**src/rtl/fifo_pkg.sv**
```systemverilog
// Shared constants and state type for the FIFO read-side drainer.
package fifo_pkg;

    localparam int unsigned DATA_W     = 8;
    localparam int unsigned FIFO_DEPTH = 8;

    typedef enum logic [1:0] {
        IDLE  = 2'd0,
        RUN   = 2'd1,
        DRAIN = 2'd2
    } state_e;

endpackage

```
**src/rtl/fifo_rd_drainer_if.sv**
```systemverilog
// FIFO read port plus valid/ready output stream, as seen by the drainer (master).
interface fifo_rd_drainer_if #(
    parameter int unsigned DATA_W = fifo_pkg::DATA_W
);

    logic              fifo_empty;
    logic [DATA_W-1:0] fifo_data_out;
    logic              fifo_rd;
    logic              m_valid;
    logic              m_ready;
    logic [DATA_W-1:0] m_data;

    modport master (
        input  fifo_empty,
        input  fifo_data_out,
        input  m_ready,
        output fifo_rd,
        output m_valid,
        output m_data
    );

    modport slave (
        output fifo_empty,
        output fifo_data_out,
        output m_ready,
        input  fifo_rd,
        input  m_valid,
        input  m_data
    );

endinterface

```
**src/rtl/fifo_skid_buf.sv**
```systemverilog
// Small circular buffer: push at tail, pop at head, occupancy and registered head data.
module fifo_skid_buf #(
    parameter int unsigned DATA_W = 8,
    parameter int unsigned DEPTH  = 2,
    localparam int unsigned PW    = (DEPTH > 1) ? $clog2(DEPTH) : 1,
    localparam int unsigned OW    = $clog2(DEPTH + 1)
) (
    input  logic              i_clk,
    input  logic              i_rst_n,
    input  logic              i_push,
    input  logic [DATA_W-1:0] i_push_data,
    input  logic              i_pop,
    output logic [OW-1:0]     o_occ,
    output logic [DATA_W-1:0] o_head
);

    logic [DATA_W-1:0] r_mem [DEPTH];
    logic [PW-1:0]     r_head_ptr;
    logic [PW-1:0]     r_tail_ptr;
    logic [OW-1:0]     r_occ;
    logic              w_pop;

    assign w_pop  = i_pop && (r_occ != '0);
    assign o_occ  = r_occ;
    assign o_head = r_mem[r_head_ptr];

    always_ff @(posedge i_clk or negedge i_rst_n) begin
        if (!i_rst_n) begin
            for (int i = 0; i < int'(DEPTH); i++) begin
                r_mem[i] <= '0;
            end
            r_head_ptr <= '0;
            r_tail_ptr <= '0;
            r_occ      <= '0;
        end else begin
            if (i_push) begin
                r_mem[r_tail_ptr] <= i_push_data;
                r_tail_ptr        <= (r_tail_ptr == PW'(DEPTH - 1)) ? '0 : r_tail_ptr + PW'(1);
            end
            if (w_pop) begin
                r_head_ptr <= (r_head_ptr == PW'(DEPTH - 1)) ? '0 : r_head_ptr + PW'(1);
            end
            case ({i_push, w_pop})
                2'b10:   r_occ <= r_occ + OW'(1);
                2'b01:   r_occ <= r_occ - OW'(1);
                default: r_occ <= r_occ;
            endcase
        end
    end

    // Upstream credit must keep this from ever overflowing.
    a_no_overflow: assert property (@(posedge i_clk) disable iff (!i_rst_n)
        i_push |-> (r_occ < OW'(DEPTH)) || w_pop);

endmodule

```
**src/rtl/fifo_rd_drainer.sv**
```systemverilog
// Drains a registered-read FIFO into a valid/ready stream with credit-based read issue.
module fifo_rd_drainer #(
    parameter int unsigned DATA_W       = 8,
    parameter int unsigned READ_LATENCY = 1,
    parameter int unsigned BUF_DEPTH    = 2,
    parameter int unsigned CNT_W        = 16
) (
    input  logic               i_clk,
    input  logic               i_rst_n,
    input  logic               i_en,
    fifo_rd_drainer_if.master  bus,
    output logic               o_busy,
    output logic [CNT_W-1:0]   o_byte_cnt
);

    import fifo_pkg::*;

    localparam int unsigned OW = $clog2(BUF_DEPTH + 1);
    localparam int unsigned SW = $clog2(BUF_DEPTH + READ_LATENCY + 1);

    state_e                  r_state;
    logic [READ_LATENCY-1:0] r_pipe;
    logic [CNT_W-1:0]        r_byte_cnt;

    logic [OW-1:0]     w_occ;
    logic [DATA_W-1:0] w_head;
    logic [SW-1:0]     w_inflight;
    logic [SW-1:0]     w_need;
    logic              w_pop;
    logic              w_push;
    logic              w_fifo_rd;
    logic              w_m_valid;

    always_comb begin
        w_inflight = '0;
        for (int i = 0; i < int'(READ_LATENCY); i++) begin
            w_inflight = w_inflight + SW'(r_pipe[i]);
        end
    end

    assign w_m_valid = (w_occ != '0);
    assign w_pop     = w_m_valid && bus.m_ready;
    assign w_push    = r_pipe[READ_LATENCY-1];
    // Room left once this cycle's pop and all outstanding reads have settled.
    assign w_need    = SW'(w_occ) + w_inflight - SW'(w_pop);
    assign w_fifo_rd = (r_state == RUN) && !bus.fifo_empty && (w_need < SW'(BUF_DEPTH));

    assign bus.fifo_rd = w_fifo_rd;
    assign bus.m_valid = w_m_valid;
    assign bus.m_data  = w_head;
    assign o_busy      = (r_state != IDLE);
    assign o_byte_cnt  = r_byte_cnt;

    always_ff @(posedge i_clk or negedge i_rst_n) begin
        if (!i_rst_n) begin
            r_pipe <= '0;
        end else begin
            r_pipe[0] <= w_fifo_rd;
            for (int i = 1; i < int'(READ_LATENCY); i++) begin
                r_pipe[i] <= r_pipe[i-1];
            end
        end
    end

    always_ff @(posedge i_clk or negedge i_rst_n) begin
        if (!i_rst_n) begin
            r_state <= IDLE;
        end else begin
            case (r_state)
                IDLE:    if (i_en) r_state <= RUN;
                RUN:     if (!i_en) r_state <= DRAIN;
                DRAIN: begin
                    if (i_en) begin
                        r_state <= RUN;
                    end else if ((w_inflight == '0) && (w_occ == '0)) begin
                        r_state <= IDLE;
                    end
                end
                default: r_state <= IDLE;
            endcase
        end
    end

    always_ff @(posedge i_clk or negedge i_rst_n) begin
        if (!i_rst_n) begin
            r_byte_cnt <= '0;
        end else if (w_pop) begin
            r_byte_cnt <= r_byte_cnt + CNT_W'(1);
        end
    end

    fifo_skid_buf #(
        .DATA_W (DATA_W),
        .DEPTH  (BUF_DEPTH)
    ) u_skid_buf (
        .i_clk       (i_clk),
        .i_rst_n     (i_rst_n),
        .i_push      (w_push),
        .i_push_data (bus.fifo_data_out),
        .i_pop       (w_pop),
        .o_occ       (w_occ),
        .o_head      (w_head)
    );

    a_no_underflow: assert property (@(posedge i_clk) disable iff (!i_rst_n)
        bus.fifo_rd |-> !bus.fifo_empty);

endmodule

```
**src/flat_wrapper.sv**
```systemverilog
// flat-port wrapper written by rule: the top's interface ports become plain ports
module fifo_rd_drainer_flat import fifo_pkg::*;
#(
    parameter int unsigned DATA_W       = 8,
    parameter int unsigned READ_LATENCY = 1,
    parameter int unsigned BUF_DEPTH    = 2,
    parameter int unsigned CNT_W        = 16
)
  (i_clk, i_rst_n, i_en, o_busy, o_byte_cnt, bus_fifo_empty, bus_fifo_data_out, bus_m_ready, bus_fifo_rd, bus_m_valid, bus_m_data);
  fifo_rd_drainer_if #(.DATA_W(DATA_W)) bus_i ();
  input  logic i_clk;
  input  logic i_rst_n;
  input  logic i_en;
  output logic o_busy;
  output logic [CNT_W-1:0] o_byte_cnt;
  input wire logic [$bits(bus_i.fifo_empty)-1:0] bus_fifo_empty;
  input wire logic [$bits(bus_i.fifo_data_out)-1:0] bus_fifo_data_out;
  input wire logic [$bits(bus_i.m_ready)-1:0] bus_m_ready;
  output wire logic [$bits(bus_i.fifo_rd)-1:0] bus_fifo_rd;
  output wire logic [$bits(bus_i.m_valid)-1:0] bus_m_valid;
  output wire logic [$bits(bus_i.m_data)-1:0] bus_m_data;
  assign bus_i.fifo_empty = bus_fifo_empty;
  assign bus_i.fifo_data_out = bus_fifo_data_out;
  assign bus_i.m_ready = bus_m_ready;
  assign bus_fifo_rd = bus_i.fifo_rd;
  assign bus_m_valid = bus_i.m_valid;
  assign bus_m_data = bus_i.m_data;
  fifo_rd_drainer #(.DATA_W(DATA_W), .READ_LATENCY(READ_LATENCY), .BUF_DEPTH(BUF_DEPTH), .CNT_W(CNT_W)) u_core (.i_clk(i_clk), .i_rst_n(i_rst_n), .i_en(i_en), .bus(bus_i), .o_busy(o_busy), .o_byte_cnt(o_byte_cnt));
endmodule
```
**config.mk**
```make
export PLATFORM = asap7
export DESIGN_NAME = fifo_rd_drainer_flat
export DESIGN_NICKNAME = d
export VERILOG_FILES = /design/src/rtl/fifo_pkg.sv /design/src/rtl/fifo_rd_drainer_if.sv /design/src/rtl/fifo_skid_buf.sv /design/src/rtl/fifo_rd_drainer.sv /design/src/flat_wrapper.sv
export SDC_FILE = /design/constraint.sdc
export NUM_CORES = 1
export LEC_CHECK = 0
export ABC_AREA = 1
export BUFFER_PORTS_ARGS = -buffer_cell BUFx2_ASAP7_75t_R
export CORE_ASPECT_RATIO = 1.5
export CORE_MARGIN = 0.5
export CORE_UTILIZATION = 40
export CORNER = BC
export DETAILED_ROUTE_END_ITERATION = 10
export GPL_ROUTABILITY_DRIVEN = 0
export PLACE_DENSITY = 0.66
export SYNTH_ARGS = -nofsm -noshare
export SYNTH_HDL_FRONTEND = slang
export SYNTH_SLANG_ARGS = --single-unit
export TNS_END_PERCENT = 5
```
**constraint.sdc**
```tcl
# times in ps, capacitances in fF
create_clock -name i_clk -period 240 [get_ports i_clk]
set_input_delay 12 -clock i_clk [delete_from_list [all_inputs] [get_ports i_clk]]
set_output_delay 12 -clock i_clk [all_outputs]
set_load 1 [all_outputs]
```
**asap7_excerpts/config.mk**
```make
# From asap7/config.mk (excerpt)
# The design's config.mk overrides what is set with ?=.
export DONT_USE_CELLS          = *x1p*_ASAP7* *xp*_ASAP7*
export DONT_USE_CELLS          += SDF* ICG*
export MIN_ROUTING_LAYER       ?= M2
export MIN_CLK_ROUTING_LAYER   ?= M4
export MAX_ROUTING_LAYER       ?= M7
```
**asap7_excerpts/tech.lef**
```lef
# From asap7/lef/asap7_tech_1x_201209.lef (excerpt)
LAYER M2
  TYPE ROUTING ;
  DIRECTION HORIZONTAL ;
  WIDTH 0.018 ;
  PITCH 0.045 0.036 ;
END M2
LAYER M3
  TYPE ROUTING ;
  DIRECTION VERTICAL ;
  PITCH 0.036 ;
  WIDTH 0.018 ;
END M3
LAYER M4
  TYPE ROUTING ;
  DIRECTION HORIZONTAL ;
  PITCH 0.048 ;
  WIDTH 0.024 ;
END M4
LAYER M5
  TYPE ROUTING ;
  DIRECTION VERTICAL ;
  PITCH 0.048 ;
  WIDTH 0.024 ;
END M5
LAYER M6
  TYPE ROUTING ;
  DIRECTION HORIZONTAL ;
  PITCH 0.064 ;
  WIDTH 0.032 ;
END M6
LAYER M7
  TYPE ROUTING ;
  DIRECTION VERTICAL ;
  PITCH 0.064 ;
  WIDTH 0.032 ;
  TYPE ROUTING ;
  DIRECTION VERTICAL ;
END M7
# From asap7/lef/asap7sc7p5t_28_R_1x_220121a.lef (excerpt)
SITE asap7sc7p5t
  CLASS CORE ;
  SIZE 0.054 BY 0.270 ;
END asap7sc7p5t
```
**asap7_excerpts/setRC.tcl**
```tcl
# From asap7/setRC.tcl (excerpt)
# Resistance in kohm and capacitance in fF, per um of wire. Final timing uses extracted values instead.
set_layer_rc -layer M2 -resistance 4.62311E-02 -capacitance 1.84542E-01
set_layer_rc -layer M3 -resistance 3.63251E-02 -capacitance 1.53955E-01
set_layer_rc -layer M4 -resistance 2.03083E-02 -capacitance 1.89434E-01
set_layer_rc -layer M5 -resistance 1.93005E-02 -capacitance 1.71593E-01
set_layer_rc -layer M6 -resistance 1.18619E-02 -capacitance 1.76146E-01
set_layer_rc -layer M7 -resistance 1.25311E-02 -capacitance 1.47030E-01
set_wire_rc -signal -resistance 3.23151E-02 -capacitance 1.73323E-01
set_wire_rc -clock -resistance 5.13971E-02 -capacitance 1.44549E-01
```
**asap7_excerpts/cells.lib**
```liberty
/* Parts of the Liberty data used for synthesis and timing (excerpt, values as in the source). It
   holds, for a selection of cell families, the type with the most instances after synthesis of run
   1. Some cells of the worst setup path after synthesis of run 1 are included. Delay tables are
   given for some arcs of that path, cut to the rows and columns near its slews and loads. The other
   tables are samples, cut to their first index points. All files have the units and conditions of
   the first. Other cells, attributes and tables are omitted. */
/* asap7/lib/NLDM/asap7sc7p5t_INVBUF_RVT_FF_nldm_220122.lib.gz */
library (asap7sc7p5t_INVBUF_RVT_FF_nldm_211120) {
  delay_model : table_lookup;
  capacitive_load_unit (1,ff);
  leakage_power_unit : "1pW";
  time_unit : "1ps";
  voltage_unit : "1V";
  input_threshold_pct_fall : 50;
  input_threshold_pct_rise : 50;
  nom_temperature : 0;
  nom_voltage : 0.77;
  output_threshold_pct_fall : 50;
  output_threshold_pct_rise : 50;
  slew_lower_threshold_pct_fall : 10;
  slew_lower_threshold_pct_rise : 10;
  slew_upper_threshold_pct_fall : 90;
  slew_upper_threshold_pct_rise : 90;
  operating_conditions (PVT_0P77V_0C) {
    process : 1;
    temperature : 0;
    voltage : 0.77;
  }
  cell (INVx1_ASAP7_75t_R) {
    area : 0.04374;
    leakage_power () {
      value : 32.6162;
    }
    pin (Y) {
      direction : output;
      function : "!A";
      max_capacitance : 46.08;
    }
    pin (A) {
      direction : input;
      capacitance : 0.683716;
    }
  }
}
/* asap7/lib/NLDM/asap7sc7p5t_OA_RVT_FF_nldm_211120.lib.gz */
library (asap7sc7p5t_OA_RVT_FF_nldm_211120) {
  cell (OA21x2_ASAP7_75t_R) {
    area : 0.10206;
    leakage_power () {
      value : 118.393;
    }
    pin (Y) {
      direction : output;
      function : "(A1 * B) + (A2 * B)";
      max_capacitance : 92.16;
    }
    pin (A1) {
      direction : input;
      capacitance : 0.618357;
    }
    pin (A2) {
      direction : input;
      capacitance : 0.64849;
    }
    pin (B) {
      direction : input;
      capacitance : 0.636321;
    }
  }
}
/* asap7/lib/NLDM/asap7sc7p5t_SIMPLE_RVT_FF_nldm_211120.lib.gz */
library (asap7sc7p5t_SIMPLE_RVT_FF_nldm_250407) {
  lu_table_template (delay_template_7x7) {
    variable_1 : input_net_transition;
    variable_2 : total_output_net_capacitance;
  }
  cell (AND2x2_ASAP7_75t_R) {
    area : 0.08748;
    pin (Y) {
      direction : output;
      function : "(A * B)";
      max_capacitance : 92.16;
      timing () {
        related_pin : "A";
        timing_sense : positive_unate;
        timing_type : combinational;
        cell_fall (delay_template_7x7) {
          index_1 ("20, 40");
          index_2 ("1.44, 2.88");
          values ( \
            "19.8157, 22.0731", \
            "25.0816, 27.4386" \
          );
        }
      }
    }
    pin (A) {
      direction : input;
      capacitance : 0.565527;
    }
    pin (B) {
      direction : input;
      capacitance : 0.577011;
    }
  }
  cell (NAND2x1_ASAP7_75t_R) {
    area : 0.08748;
    cell_leakage_power : 73.0228;
    leakage_power () {
      value : 73.0228;
    }
    pin (Y) {
      direction : output;
      function : "(!A) + (!B)";
      max_capacitance : 46.08;
    }
    pin (A) {
      direction : input;
      capacitance : 1.07898;
    }
    pin (B) {
      direction : input;
      capacitance : 1.08055;
    }
  }
  cell (NAND3x2_ASAP7_75t_R) {
    area : 0.2916;
    pin (Y) {
      direction : output;
      function : "(!A) + (!B) + (!C)";
      max_capacitance : 92.16;
      timing () {
        related_pin : "B";
        timing_sense : negative_unate;
        timing_type : combinational;
        cell_rise (delay_template_7x7) {
          index_1 ("40, 80, 160");
          index_2 ("2.88, 5.76, 11.52");
          values ( \
            "21.7182, 26.8286, 35.367", \
            "29.4715, 36.1475, 47.1614", \
            "41.3511, 49.8799, 64.4132" \
          );
        }
      }
    }
    pin (A) {
      direction : input;
      capacitance : 2.8911;
    }
    pin (B) {
      direction : input;
      capacitance : 2.82094;
    }
    pin (C) {
      direction : input;
      capacitance : 2.6173;
    }
  }
  cell (NOR3x1_ASAP7_75t_R) {
    area : 0.16038;
    pin (Y) {
      direction : output;
      function : "(!A * !B * !C)";
      max_capacitance : 46.08;
      timing () {
        related_pin : "A";
        timing_sense : negative_unate;
        timing_type : combinational;
        cell_fall (delay_template_7x7) {
          index_1 ("20, 40, 80");
          index_2 ("2.88, 5.76");
          values ( \
            "16.6124, 23.555", \
            "21.1635, 29.624", \
            "27.2455, 38.3558" \
          );
        }
      }
    }
    pin (A) {
      direction : input;
      capacitance : 1.43523;
    }
    pin (B) {
      direction : input;
      capacitance : 1.39649;
    }
    pin (C) {
      direction : input;
      capacitance : 1.3572;
    }
  }
  cell (XOR2x2_ASAP7_75t_R) {
    area : 0.16038;
    cell_leakage_power : 157.72;
    leakage_power () {
      value : 157.72;
    }
    pin (Y) {
      direction : output;
      function : "(A * !B) + (!A * B)";
      max_capacitance : 92.16;
    }
    pin (A) {
      direction : input;
      capacitance : 0.995826;
    }
    pin (B) {
      direction : input;
      capacitance : 1.08174;
    }
  }
}
/* asap7/lib/NLDM/asap7sc7p5t_SEQ_RVT_FF_nldm_220123.lib */
library (asap7sc7p5t_SEQ_RVT_FF_nldm_220123) {
  lu_table_template (delay_template_7x7) {
    variable_1 : input_net_transition;
    variable_2 : total_output_net_capacitance;
  }
  power_lut_template (passive_power_template_7x1) {
    variable_1 : input_transition_time;
  }
  cell (DFFASRHQNx1_ASAP7_75t_R) {
    area : 0.37908;
    leakage_power () {
      value : 190.671;
    }
    pin (QN) {
      direction : output;
      function : "IQN";
      max_capacitance : 46.08;
      timing () {
        related_pin : "CLK";
        timing_sense : non_unate;
        timing_type : rising_edge;
        cell_rise (delay_template_7x7) {
          index_1 ("5, 10");
          index_2 ("2.88, 5.76");
          values ( \
            "46.3054, 55.9834", \
            "47.8334, 57.5094" \
          );
        }
      }
    }
    pin (CLK) {
      direction : input;
      capacitance : 0.503152;
      internal_power () {
        when : "(!D * !RESETN * !SETN * !QN)";
        rise_power (passive_power_template_7x1) {
          index_1 ("5, 10, 20");
          values ( \
            "0.3345, 0.32966, 0.324972" \
          );
        }
      }
    }
    pin (D) {
      direction : input;
      capacitance : 0.623429;
    }
    pin (RESETN) {
      direction : input;
      capacitance : 0.802909;
    }
    pin (SETN) {
      direction : input;
      capacitance : 1.16446;
    }
    ff (IQN,IQNN) {
      clear : "!SETN";
      clocked_on : "CLK";
      next_state : "!D";
      preset : "!RESETN";
    }
  }
}
```
# The excerpt's cells in the synthesized netlist of run 1
[synth_cell_usage]
columns = ["lib_cell", "count", "total_area_um2"]
rows = [
  ["DFFASRHQNx1", 39, 14.784],
  ["NAND2x1", 30, 2.624],
  ["INVx1", 23, 1.006],
  ["OA21x2", 18, 1.837],
  ["XOR2x2", 14, 2.245],
  ["AND2x2", 13, 1.137],
  ["NOR3x1", 2, 0.321],
  ["NAND3x2", 1, 0.292],
  ["types not in the excerpt (16)", 46, 4.986],
  ["all cells", 186, 29.233],
]

# Cell delays on the worst setup path before layout of run 1
# Ideal clock, no wire load.
[synth_path_start]
path_kind = "reg-to-reg"
launch_clock_arrival_ps = 0.0
[synth_path_arcs]
columns = ["lib_cell", "pins", "edges", "input_transition_ps", "fanout", "output_load_fF", "arc_delay_ps", "t_out_ps"]
rows = [
  ["DFFASRHQNx1", "CLK -> QN", "rise -> rise", 0.0, 3, 4.40, 49.9, 49.9],
  ["AOI21x1", "A1 -> Y", "rise -> fall", 36.1, 7, 9.18, 32.7, 82.6],
  ["NAND3x2", "B -> Y", "fall -> rise", 48.8, 3, 4.58, 26.6, 109.2],
  ["NOR3x1", "A -> Y", "rise -> fall", 29.4, 4, 3.88, 21.4, 130.6],
  ["AND2x2", "A -> Y", "fall -> fall", 31.6, 1, 2.11, 24.0, 154.6],
  ["NOR2x2", "A -> Y", "fall -> rise", 9.5, 1, 0.62, 6.8, 161.4],
]
[synth_path_end]
t_arrival_ps = 161.4
t_required_ps = 225.1
setup_slack_ps = 63.7

==> results of run 1 <==
## layer usage
metal | part of all wire (%) | vias to the layer above | GRT usage (%)
M1 | - | 741 | -
M2 | 37 | 1040 | 13.6
M3 | 52 | 78 | 13.8
M4 | 6.7 | 23 | 2.57
M5 | 3.5 | 0 | 2.47
M6 | 0 | 0 | 0
M7 | 0 | - | 0
## sequential cells by signal, summed over array words and instances (netlist names)
register	count
u_core.o_byte_cnt	16
u_core.u_skid_buf.r_mem	16
u_core.r_state	2
u_core.u_skid_buf.o_occ	2
u_core.r_pipe	1
u_core.u_skid_buf.r_head_ptr	1
u_core.u_skid_buf.r_tail_ptr	1
## area by class of cell
type                            instances  area, sq um  area share, %
Multi-Input combinational cell        119         13.1           34.4
Clock buffer                            8        0.787           2.06
Tap cell                               76         2.22           5.81
Inverter                               23         1.01           2.64
Sequential cell                        39         14.8           38.7
Timing Repair Buffer                   62         4.55           11.9
Tie cell                               39         1.71           4.47
## power groups by stage
stage	clock, mW	sequential (mW)	combinational [mW]
after floorplan	0	0.473	0.437
after global placement	0	0.483	0.549
after detailed placement	0	0.485	0.551
after CTS	0.151	0.477	0.562
after global routing	0.156	0.483	0.586
final	0.147	0.475	0.559
## worst min path at each step
stage / end / slack (ps)
final: u_core.r_pipe$_DFF_PN0_ / 3
after global routing: u_core.r_pipe$_DFF_PN0_ / 0.6
after CTS: u_core.r_pipe$_DFF_PN0_ / 2
after detailed placement: u_core.r_state[0]$_DFFE_PN0P_ / 25
after global placement: u_core.r_state[0]$_DFFE_PN0P_ / 25
after floorplan: u_core.o_byte_cnt[0]$_DFFE_PN0P_ / -5
## logic make-up after synthesis
kind of cell / count (synthesis) / synth area share, %
AO/OA/AOI/OAI: 35 / 12.8
other: 1 / 0.150
XOR/XNOR: 16 / 8.83
flip-flops: 39 / 50.6
buffers and inverters: 27 / 4.44
AND/OR/NAND/NOR: 68 / 23.2
## metrics by stage
stage | setup WS, ps | util, % | cell area (sq um) | hold slack (ps) | power [mW]
after floorplan | 63.7 | - | 30.9 | -4.90 | 0.909
after global placement | 49.0 | 50.4 | 35.8 | 25.1 | 1.03
after detailed placement | 46.7 | 50.4 | 35.8 | 25.3 | 1.04
after CTS | 0.899 | 53.7 | 38.1 | 1.98 | 1.19
after global routing | 15.7 | 53.8 | 38.2 | 0.588 | 1.23
final | 21.7 | 53.8 | 38.2 | 3.03 | 1.18
## critical path: stages, from the launching register on
cell and delay (ps):
DFFASRHQNx1 57, AOI21x1 21, NAND2x1 13, XNOR2x2 27, XOR2x2 27, NOR2x2 8, BUFx2 14
## timing repair
action,CTS,global route
setup buffers,0,1
hold buffers,21,0
hold endpoints to repair,59,0
setup endpoints to repair,0,1
## cells in the final DEF (no fill, tap or decap)
cell / n
BUFx2: 66
OAI21x1: 1
TIEHIx1: 39
XOR2x1: 1
AND3x4: 1
NAND3x2: 1
OR4x1: 1
OR3x1: 2
AO21x1: 3
INVx1: 23
NOR3x1: 2
NOR2x1: 8
NOR2x2: 4
NAND2x2: 1
OA21x2: 18
BUFx8: 2
DFFASRHQNx1: 39
OR2x2: 1
NAND2x1: 30
AND2x2: 13
XNOR2x2: 1
AOI21x1: 13
NAND3x1: 1
BUFx3: 2
AND3x1: 3
XOR2x2: 14
==> results.toml, run 1 <==
[synthesis]
postSynthAreaPerCell_sq_um = 0.157
syn-cell-area_sq_um = 29.2
synth_top_area_cell = "DFFASRHQNx1"
synth_top_cell_area_share_pct = 50.6
yosys-top-cells-area = "DFFASRHQNx1 (51%), NAND2x1 (9.0%), XOR2x2 (7.7%)"
synth_cell_types = 24
synth_ff_type = "DFFASRHQNx1"
synthArstFlopShare_pct = 100
synth_most_common_cell = "DFFASRHQNx1"
synthTopCellsByCount = "DFFASRHQNx1 (39), NAND2x1 (30), INVx1 (23)"
synth-warning-count = 1
synth_cells = 186
synth-seq-cells = 39
ys_seq_area_share_pct = 50.6

[sta]
fin_tns_setup_ps = 0
fmax_ghz = 4.58
final-max-slew-violation-count = 0
rsz0062_at_grt = "no"
worst_pin_slew_ps = 134
period_share_pct = 91.0
fin_skew_ps = 3.45
max_slew_margin_pct = 58.1
hold_viol_final = 0
fin_crit_ps = 218
setup_violations = 0

[setup_path]
critical_path.max_fanout = 3
cp-start-kind = "flop"
rrSetupSlack_ps = 53
arrival_ps = 206
r2r-end = "u_core.o_byte_cnt[15]$_DFFE_PN0P_"
worstSetupPathType = "flop to output pin"
timing.rr.start = "u_core.u_skid_buf.o_occ[0]$_DFFE_PN0P_"
crit_start = "u_core.u_skid_buf.o_occ[0]$_DFFE_PN0P_"
endpoint = "bus_fifo_rd"
rr_worst_depth = 6
end_kind = "output pin"
required_ps = 228

[die]
dieArea_sq_um = 91.5
core_sq_um = 70.9
die_h_um = 11.5
die_w_um = 7.98
io_pins = 40
rows = 38
start_util_pct = 41.2

[drt]
routedLengthm2_um = 172
drt_iter0_drc = 5
wl_m3_um = 239
drtPass1Iterations = 3
via_per_inst = 5.14
ant_nets = 0
drt-total-wl_um = 460
wl_per_cell_um = 1.26
vias = 1882
drc = 0
wl_m4_um = 31

[hold_path]
min_from = "bus_fifo_empty"
holdPathStages = 4
worstHoldPathType = "input pin to flop"

[place]
port_buffers = 39
dp_hpwl_um = 343
place_inst = 336

[run]
max_cap_violations = 0

[clock_tree]
clk_path_buf_depth = 2
clock_tree.root_cell = "BUFx2"
cts.sinks = 39
worstSkewPairLatency_ps = 39
cts_tree = "done"
htreeDepth = 2
numCtsBuffers = 5
cts_resized = 0
path_clk_slew_ps = 24

[power_and_ir_drop]
p_switching_uw = 423
switching_share_pct = 35.8
clockPowerShare_pct = 12.5
peakVddDrop_uv = 5840
leakage_nw = 18.7
p_seq_share_pct = 40.2
power_density_nw_per_um2 = 31000
intPower_uw = 758
power_frac_comb_pct = 47.3

[global_route]
overflow = 0
grt_pass1_wl_um = 801
grt_max_degree = 40
first_global_vias = 1861
grt_usage_pct = 6.62

[layout]
layout.nets = 302
drive_gt1_share_pct = 42.8
syn2layout_area_growth_pct = 30.5
nFillCells = 386
n_antenna_cell = 0
fin_cells = 366

[status]
status = "complete, no violations"
Note: power is estimated with default switching activity, not from simulation.
==> run 2: changes to the inputs <==
--- a/config.mk
+++ b/config.mk
@@ -5,7 +5,6 @@
 export SDC_FILE = /design/constraint.sdc
 export NUM_CORES = 1
 export LEC_CHECK = 0
-export ABC_AREA = 1
 export BUFFER_PORTS_ARGS = -buffer_cell BUFx2_ASAP7_75t_R
 export CORE_ASPECT_RATIO = 1.5
 export CORE_MARGIN = 0.5
==> constraint.sdc (replaced) <==
# times in ps, capacitances in fF
create_clock -name i_clk -period 270 [get_ports i_clk]
set_input_delay 13.5 -clock i_clk [delete_from_list [all_inputs] [get_ports i_clk]]
set_output_delay 13.5 -clock i_clk [all_outputs]
set_load 1 [all_outputs]
==> run 2 against run 1 <==
Sequential cell count unchanged. Core utilization decreased by 0.098 points. Synthesized cell count decreased by 3.8%. Cell count decreased by 3.6%. Routed wire length decreased by 6.5%. Largest power group is now registers. Global-route usage increased by 0.21 points. Power decreased by 18%. Non-clock buffer count unchanged. Clock skew decreased by 0.16 ps.
==> results.toml, run 2 <==
[clock_tree]
cts_resized = 0
clk_path_buf_depth = 2
cts.sinks = 39
htreeDepth = 2
cts_tree = "done"
numCtsBuffers = 5
cts_hold_buf = 23
post-cts-setup-buffer-count = 0
path_clk_slew_ps = 24
worstSkewPairLatency_ps = 38
clock_tree.root_cell = "BUFx2"

[die]
die_h_um = 11.2
die_w_um = 7.79
start_util_pct = 41.3
rows = 37
io_pins = 40
core_sq_um = 66.9
dieArea_sq_um = 87.1

[global_route]
grt_max_degree = 40
grt_usage_pct = 6.83
grt_pass1_wl_um = 752
overflow = 0
first_global_vias = 1800

[power_and_ir_drop]
clockPowerShare_pct = 9.7
switching_share_pct = 34.5
p_seq_share_pct = 45.4
power_density_nw_per_um2 = 26800
power.total_uw = 964
intPower_uw = 631
peakVddDrop_uv = 4110
leakage_nw = 16.1
power_frac_comb_pct = 44.9
p_switching_uw = 333

[status]
status = "complete, no violations"

[setup_path]
cpPeakStageDelay_ps = 61
cp-start-kind = "flop"
crit_chain = "AND2x2, OR5x1, OR3x4, XNOR2x2"
required_ps = 295
critical_path.max_fanout = 13
crit_slowest_cell = "OR5x1"
crit_family = "simple AND/OR/NAND/NOR gates"
end_kind = "flop"
arrival_ps = 248
cp_num_buf_inv = 0
worstSetupPathType = "flop to flop"

[synthesis]
syn-cell-area_sq_um = 27.7
synth-warning-count = 1
synth_ff_type = "DFFASRHQNx1"
synthArstFlopShare_pct = 100
ys_seq_area_share_pct = 53.5
synthTopCellsByCount = "DFFASRHQNx1 (39), INVx1 (28), AO21x1 (17), NOR2x1 (17), NAND2x1 (11)"
synth-seq-cells = 39
synth_most_common_cell = "DFFASRHQNx1"
synth_cell_types = 23
synth_cells = 179
synth_top_cell_area_share_pct = 53.5
postSynthAreaPerCell_sq_um = 0.155
synth_top_area_cell = "DFFASRHQNx1"
yosys-top-cells-area = "DFFASRHQNx1 (53%), XNOR2x2 (5.8%), AO21x1 (5.4%)"

[layout]
layout.nets = 293
final_cell_mix = "BUFx2 (68), DFFASRHQNx1 (39), TIEHIx1 (39)"
drive_gt1_share_pct = 35.5
nFillCells = 387
layout_commonest_cell = "BUFx2"
n_antenna_cell = 0
syn2layout_area_growth_pct = 29.9

[run]
max_cap_violations = 0

[drt]
drtPass1Iterations = 3
via_per_inst = 5.11
drt-total-wl_um = 430
wl_m3_um = 224
drc = 0
vias = 1804
drt_iter0_drc = 17
highest_layer = "M5"
ant_nets = 0
routedLengthm2_um = 159
wl_per_cell_um = 1.22
wl_m4_um = 30

[sta]
rsz0062_at_grt = "no"
period_share_pct = 82.6
fin_skew_ps = 3.29
setup_violations = 0
hold_viol_final = 0
fin_tns_setup_ps = 0
max_slew_margin_pct = 58.4
worst_pin_slew_ps = 133
final-max-slew-violation-count = 0
fmax_ghz = 4.48
fin_crit_ps = 223

[hold_path]
worstHoldPathType = "input pin to flop"

[place]
port_buffers = 39
dp_hpwl_um = 304
-- run 2: changes by cell type after synthesis, moves of 6 or more --
cell	previous run	this run
XOR2x2	14	1
AOI21x1	13	1
AO21x1	3	17
XNOR2x1	0	6
XNOR2x2	1	10
NAND2x1	30	11
OA21x2	18	9
AND2x2	13	7
NOR2x1	8	17
-- run 2: stage by stage --
stage               setup slack, ps  utilization (%)  instance area [sq um]  hold WS, ps  instances
CTS                            48.5             53.7                   35.9         1.82        353
finish                         47.0             53.7                   35.9         3.30        353
floorplan                      79.9                -                   29.3        -3.40        217
detailed placement             52.7             50.5                   33.8         21.0        324
global route                   42.1             53.7                   35.9         1.07        353
global placement               55.1             50.5                   33.8         20.9        324
-- run 2: per-layer routing --
metal / vias to the layer above / GRT usage (%)
M1: 715 / -
M2: 987 / 14.8
M3: 80 / 14.4
M4: 22 / 1.97
M5: 0 / 2.33
M6: 0 / 0
M7: - / 0
-- run 2: kinds of logic (layout without fill, tap and decap cells) --
| logic type | Yosys count | after routing | share of synthesized area, % |
|---|---|---|---|
| AND/OR/NAND/NOR | 57 | 57 | 19.1 |
| flip-flops | 39 | 39 | 53.5 |
| AO/OA/AOI/OAI | 31 | 31 | 10.8 |
| XOR/XNOR | 17 | 17 | 10.2 |
| other | 1 | 39 | 0.158 |
| buffers and inverters | 34 | 96 | 6.27 |
-- run 2: power by group through the flow --
stage | combinational [mW] | clock (mW) | sequential (mW)
finish | 0.433 | 0.0938 | 0.437
global route | 0.456 | 0.102 | 0.447
CTS | 0.436 | 0.0973 | 0.439
detailed placement | 0.426 | 0 | 0.445
global placement | 0.424 | 0 | 0.444
floorplan | 0.347 | 0 | 0.416
-- run 2: worst paths after layout --
path / start / endpoint / slack, ps / cells after the start
max in group asynchronous: i_rst_n / u_core.u_skid_buf.r_mem[10]$_DFFE_PN0P_ / 236 / 2
max: u_core.u_skid_buf.o_occ[1]$_DFFE_PN0P_ / u_core.o_byte_cnt[5]$_DFFE_PN0P_ / 47 / 4
max reg2reg: u_core.u_skid_buf.o_occ[1]$_DFFE_PN0P_ / u_core.o_byte_cnt[5]$_DFFE_PN0P_ / 47 / 4
min reg2reg: u_core.o_byte_cnt[15]$_DFFE_PN0P_ / u_core.o_byte_cnt[15]$_DFFE_PN0P_ / 42 / 2
min in group asynchronous: i_rst_n / u_core.o_byte_cnt[10]$_DFFE_PN0P_ / 4 / 2
min: bus_fifo_empty / u_core.r_pipe$_DFF_PN0_ / 3 / 4
-- run 2: area by class of cell --
class,instances,area (sq um),share of cell area (%)
timing repair buffer,62,4.52,12.6
inverter,28,1.22,3.41
clock buffer,6,0.437,1.22
tap,74,2.16,6.01
sequential,39,14.8,41.2
multi-input combinational,105,11.1,30.9
tie,39,1.71,4.75
-- run 2: worst reg2reg max path, stage by stage (launching register included) --
cell	delay, ps
DFFASRHQNx1	57
AND2x2	24
OR5x1	61
OR3x4	46
XNOR2x2	22
==> run 3: changes to the inputs <==
==> constraint.sdc (replaced) <==
# times in ps, capacitances in fF
create_clock -name i_clk -period 230 [get_ports i_clk]
set_input_delay 11.5 -clock i_clk [delete_from_list [all_inputs] [get_ports i_clk]]
set_output_delay 11.5 -clock i_clk [all_outputs]
set_load 1 [all_outputs]
==> run 3 against run 2 <==
Power is 19% higher. Largest power group unchanged. Count of clock-buffer cells in the layout unchanged. Largest cell class unchanged. Clock power is 34% higher. Cell count increased by 1.1%. Sequential power up 17%.
==> results.toml, run 3 (synthesis results as in run 2) <==
[status]
status = "complete, no violations"

[setup_path]
cp-start-kind = "flop"
worstSetupPathType = "flop to output pin"
required_ps = 219
arrival_ps = 195
critical_path.max_fanout = 8
end_kind = "output pin"
rrSetupSlack_ps = 24

[sta]
fin_tns_setup_ps = 0
hold_viol_final = 0
max_slew_margin_pct = 59.1
hold_ws_ps = 4.39
rsz0062_at_grt = "no"
fin_crit_ps = 207
setup_violations = 0
worst_slack_ps = 23.1
period_share_pct = 90.0
worst_pin_slew_ps = 131
fin_skew_ps = 4.04
fmax_ghz = 4.83
final-max-slew-violation-count = 0

[drt]
wl_m3_um = 205
drtPass1Iterations = 4
routedLengthm2_um = 176
drt-total-wl_um = 424
drt_iter0_drc = 70
vias = 1811
ant_nets = 0
wl_m4_um = 27
drc = 0
via_per_inst = 5.07
wl_per_cell_um = 1.19

[place]
port_buffers = 39
dp_hpwl_um = 299
place_ws_ps = 29.2
postPlaceCellArea_sq_um = 33.9
place_inst = 325

[layout]
syn2layout_area_growth_pct = 31.0
fin_cells = 357
drive_gt1_share_pct = 36.4
nFillCells = 356
layout.nets = 295
final_cell_mix = "BUFx2 (69), DFFASRHQNx1 (39), TIEHIx1 (39)"
n_antenna_cell = 0
fin_util_pct = 54.2
stdcell_area_sq_um = 36.2
layout_commonest_cell = "BUFx2"

[power_and_ir_drop]
clockPowerShare_pct = 11.0
power_frac_comb_pct = 44.4
p_switching_uw = 401
intPower_uw = 747
power.total_mw = 1.15
power_density_nw_per_um2 = 31700
p_seq_share_pct = 44.6
switching_share_pct = 34.9
peakVddDrop_uv = 7340
leakage_nw = 16.4

[clock_tree]
clk_path_buf_depth = 2
cts_tree = "done"
cts_hold_buf = 24
clock_tree.root_cell = "BUFx2"
path_clk_slew_ps = 26
worstSkewPairLatency_ps = 39
cts.sinks = 39
numCtsBuffers = 5
post-cts-setup-buffer-count = 0
cts_resized = 0
htreeDepth = 2

[die]
rows = 37
core_sq_um = 66.9
io_pins = 40
start_util_pct = 41.3
die_h_um = 11.2
dieArea_sq_um = 87.1
die_w_um = 7.79

[global_route]
grt_pass1_wl_um = 715
grt_max_degree = 40
overflow = 0
first_global_vias = 1667
grt_usage_pct = 6.52

[hold_path]
worstHoldPathType = "input pin to asynchronous set/reset pin"

[run]
max_cap_violations = 0
==> run 3: power by group through the flow <==
| stage | combinational (mW) | sequential [mW] | clock [mW] |
|---|---|---|---|
| floorplan | 0.408 | 0.489 | 0 |
| global placement | 0.500 | 0.522 | 0 |
| detailed placement | 0.502 | 0.521 | 0 |
| CTS | 0.513 | 0.514 | 0.130 |
| global route | 0.537 | 0.523 | 0.137 |
| finish | 0.509 | 0.512 | 0.126 |
==> run 3: worst paths after layout <==
check / end / startpoint / cells after the start
worst max-delay path: bus_fifo_rd / u_core.r_pipe$_DFF_PN0_ / 5
worst min-delay path: u_core.o_byte_cnt[10]$_DFFE_PN0P_ / i_rst_n / 2
worst max register to register: u_core.o_byte_cnt[9]$_DFFE_PN0P_ / u_core.u_skid_buf.o_occ[1]$_DFFE_PN0P_ / 5
worst min register to register: u_core.o_byte_cnt[15]$_DFFE_PN0P_ / u_core.o_byte_cnt[15]$_DFFE_PN0P_ / 2
max in group asynchronous: u_core.u_skid_buf.r_mem[0]$_DFFE_PN0P_ / i_rst_n / 2
min in group i_clk: u_core.r_state[0]$_DFFE_PN0P_ / i_en / 4
==> run 3: worst max-delay path, stage by stage, from the launching register on <==
cell         delay (ps)
DFFASRHQNx1          66
AO21x1               26
NAND2x1               8
AND3x1               25
NOR3x1               14
BUFx2                17
==> run 3: cell type report <==
type	instances	area, sq um	share of cell area, %
Inverter	28	1.22	3.38
Sequential cell	39	14.8	40.8
Clock buffer	6	0.437	1.21
Tie cell	39	1.71	4.71
Timing Repair Buffer	64	4.68	12.9
Tap cell	74	2.16	5.96
Clock inverter	2	0.146	0.402
Multi-Input combinational cell	105	11.1	30.6
==> run 3: layer usage <==
metal	up-vias	share of wire (%)	track usage (%)
M7	-	0	0
M3	78	48	12.8
M6	0	0	0
M5	0	3.5	2.48
M1	722	-	-
M2	988	42	15.1
M4	23	6.4	1.92
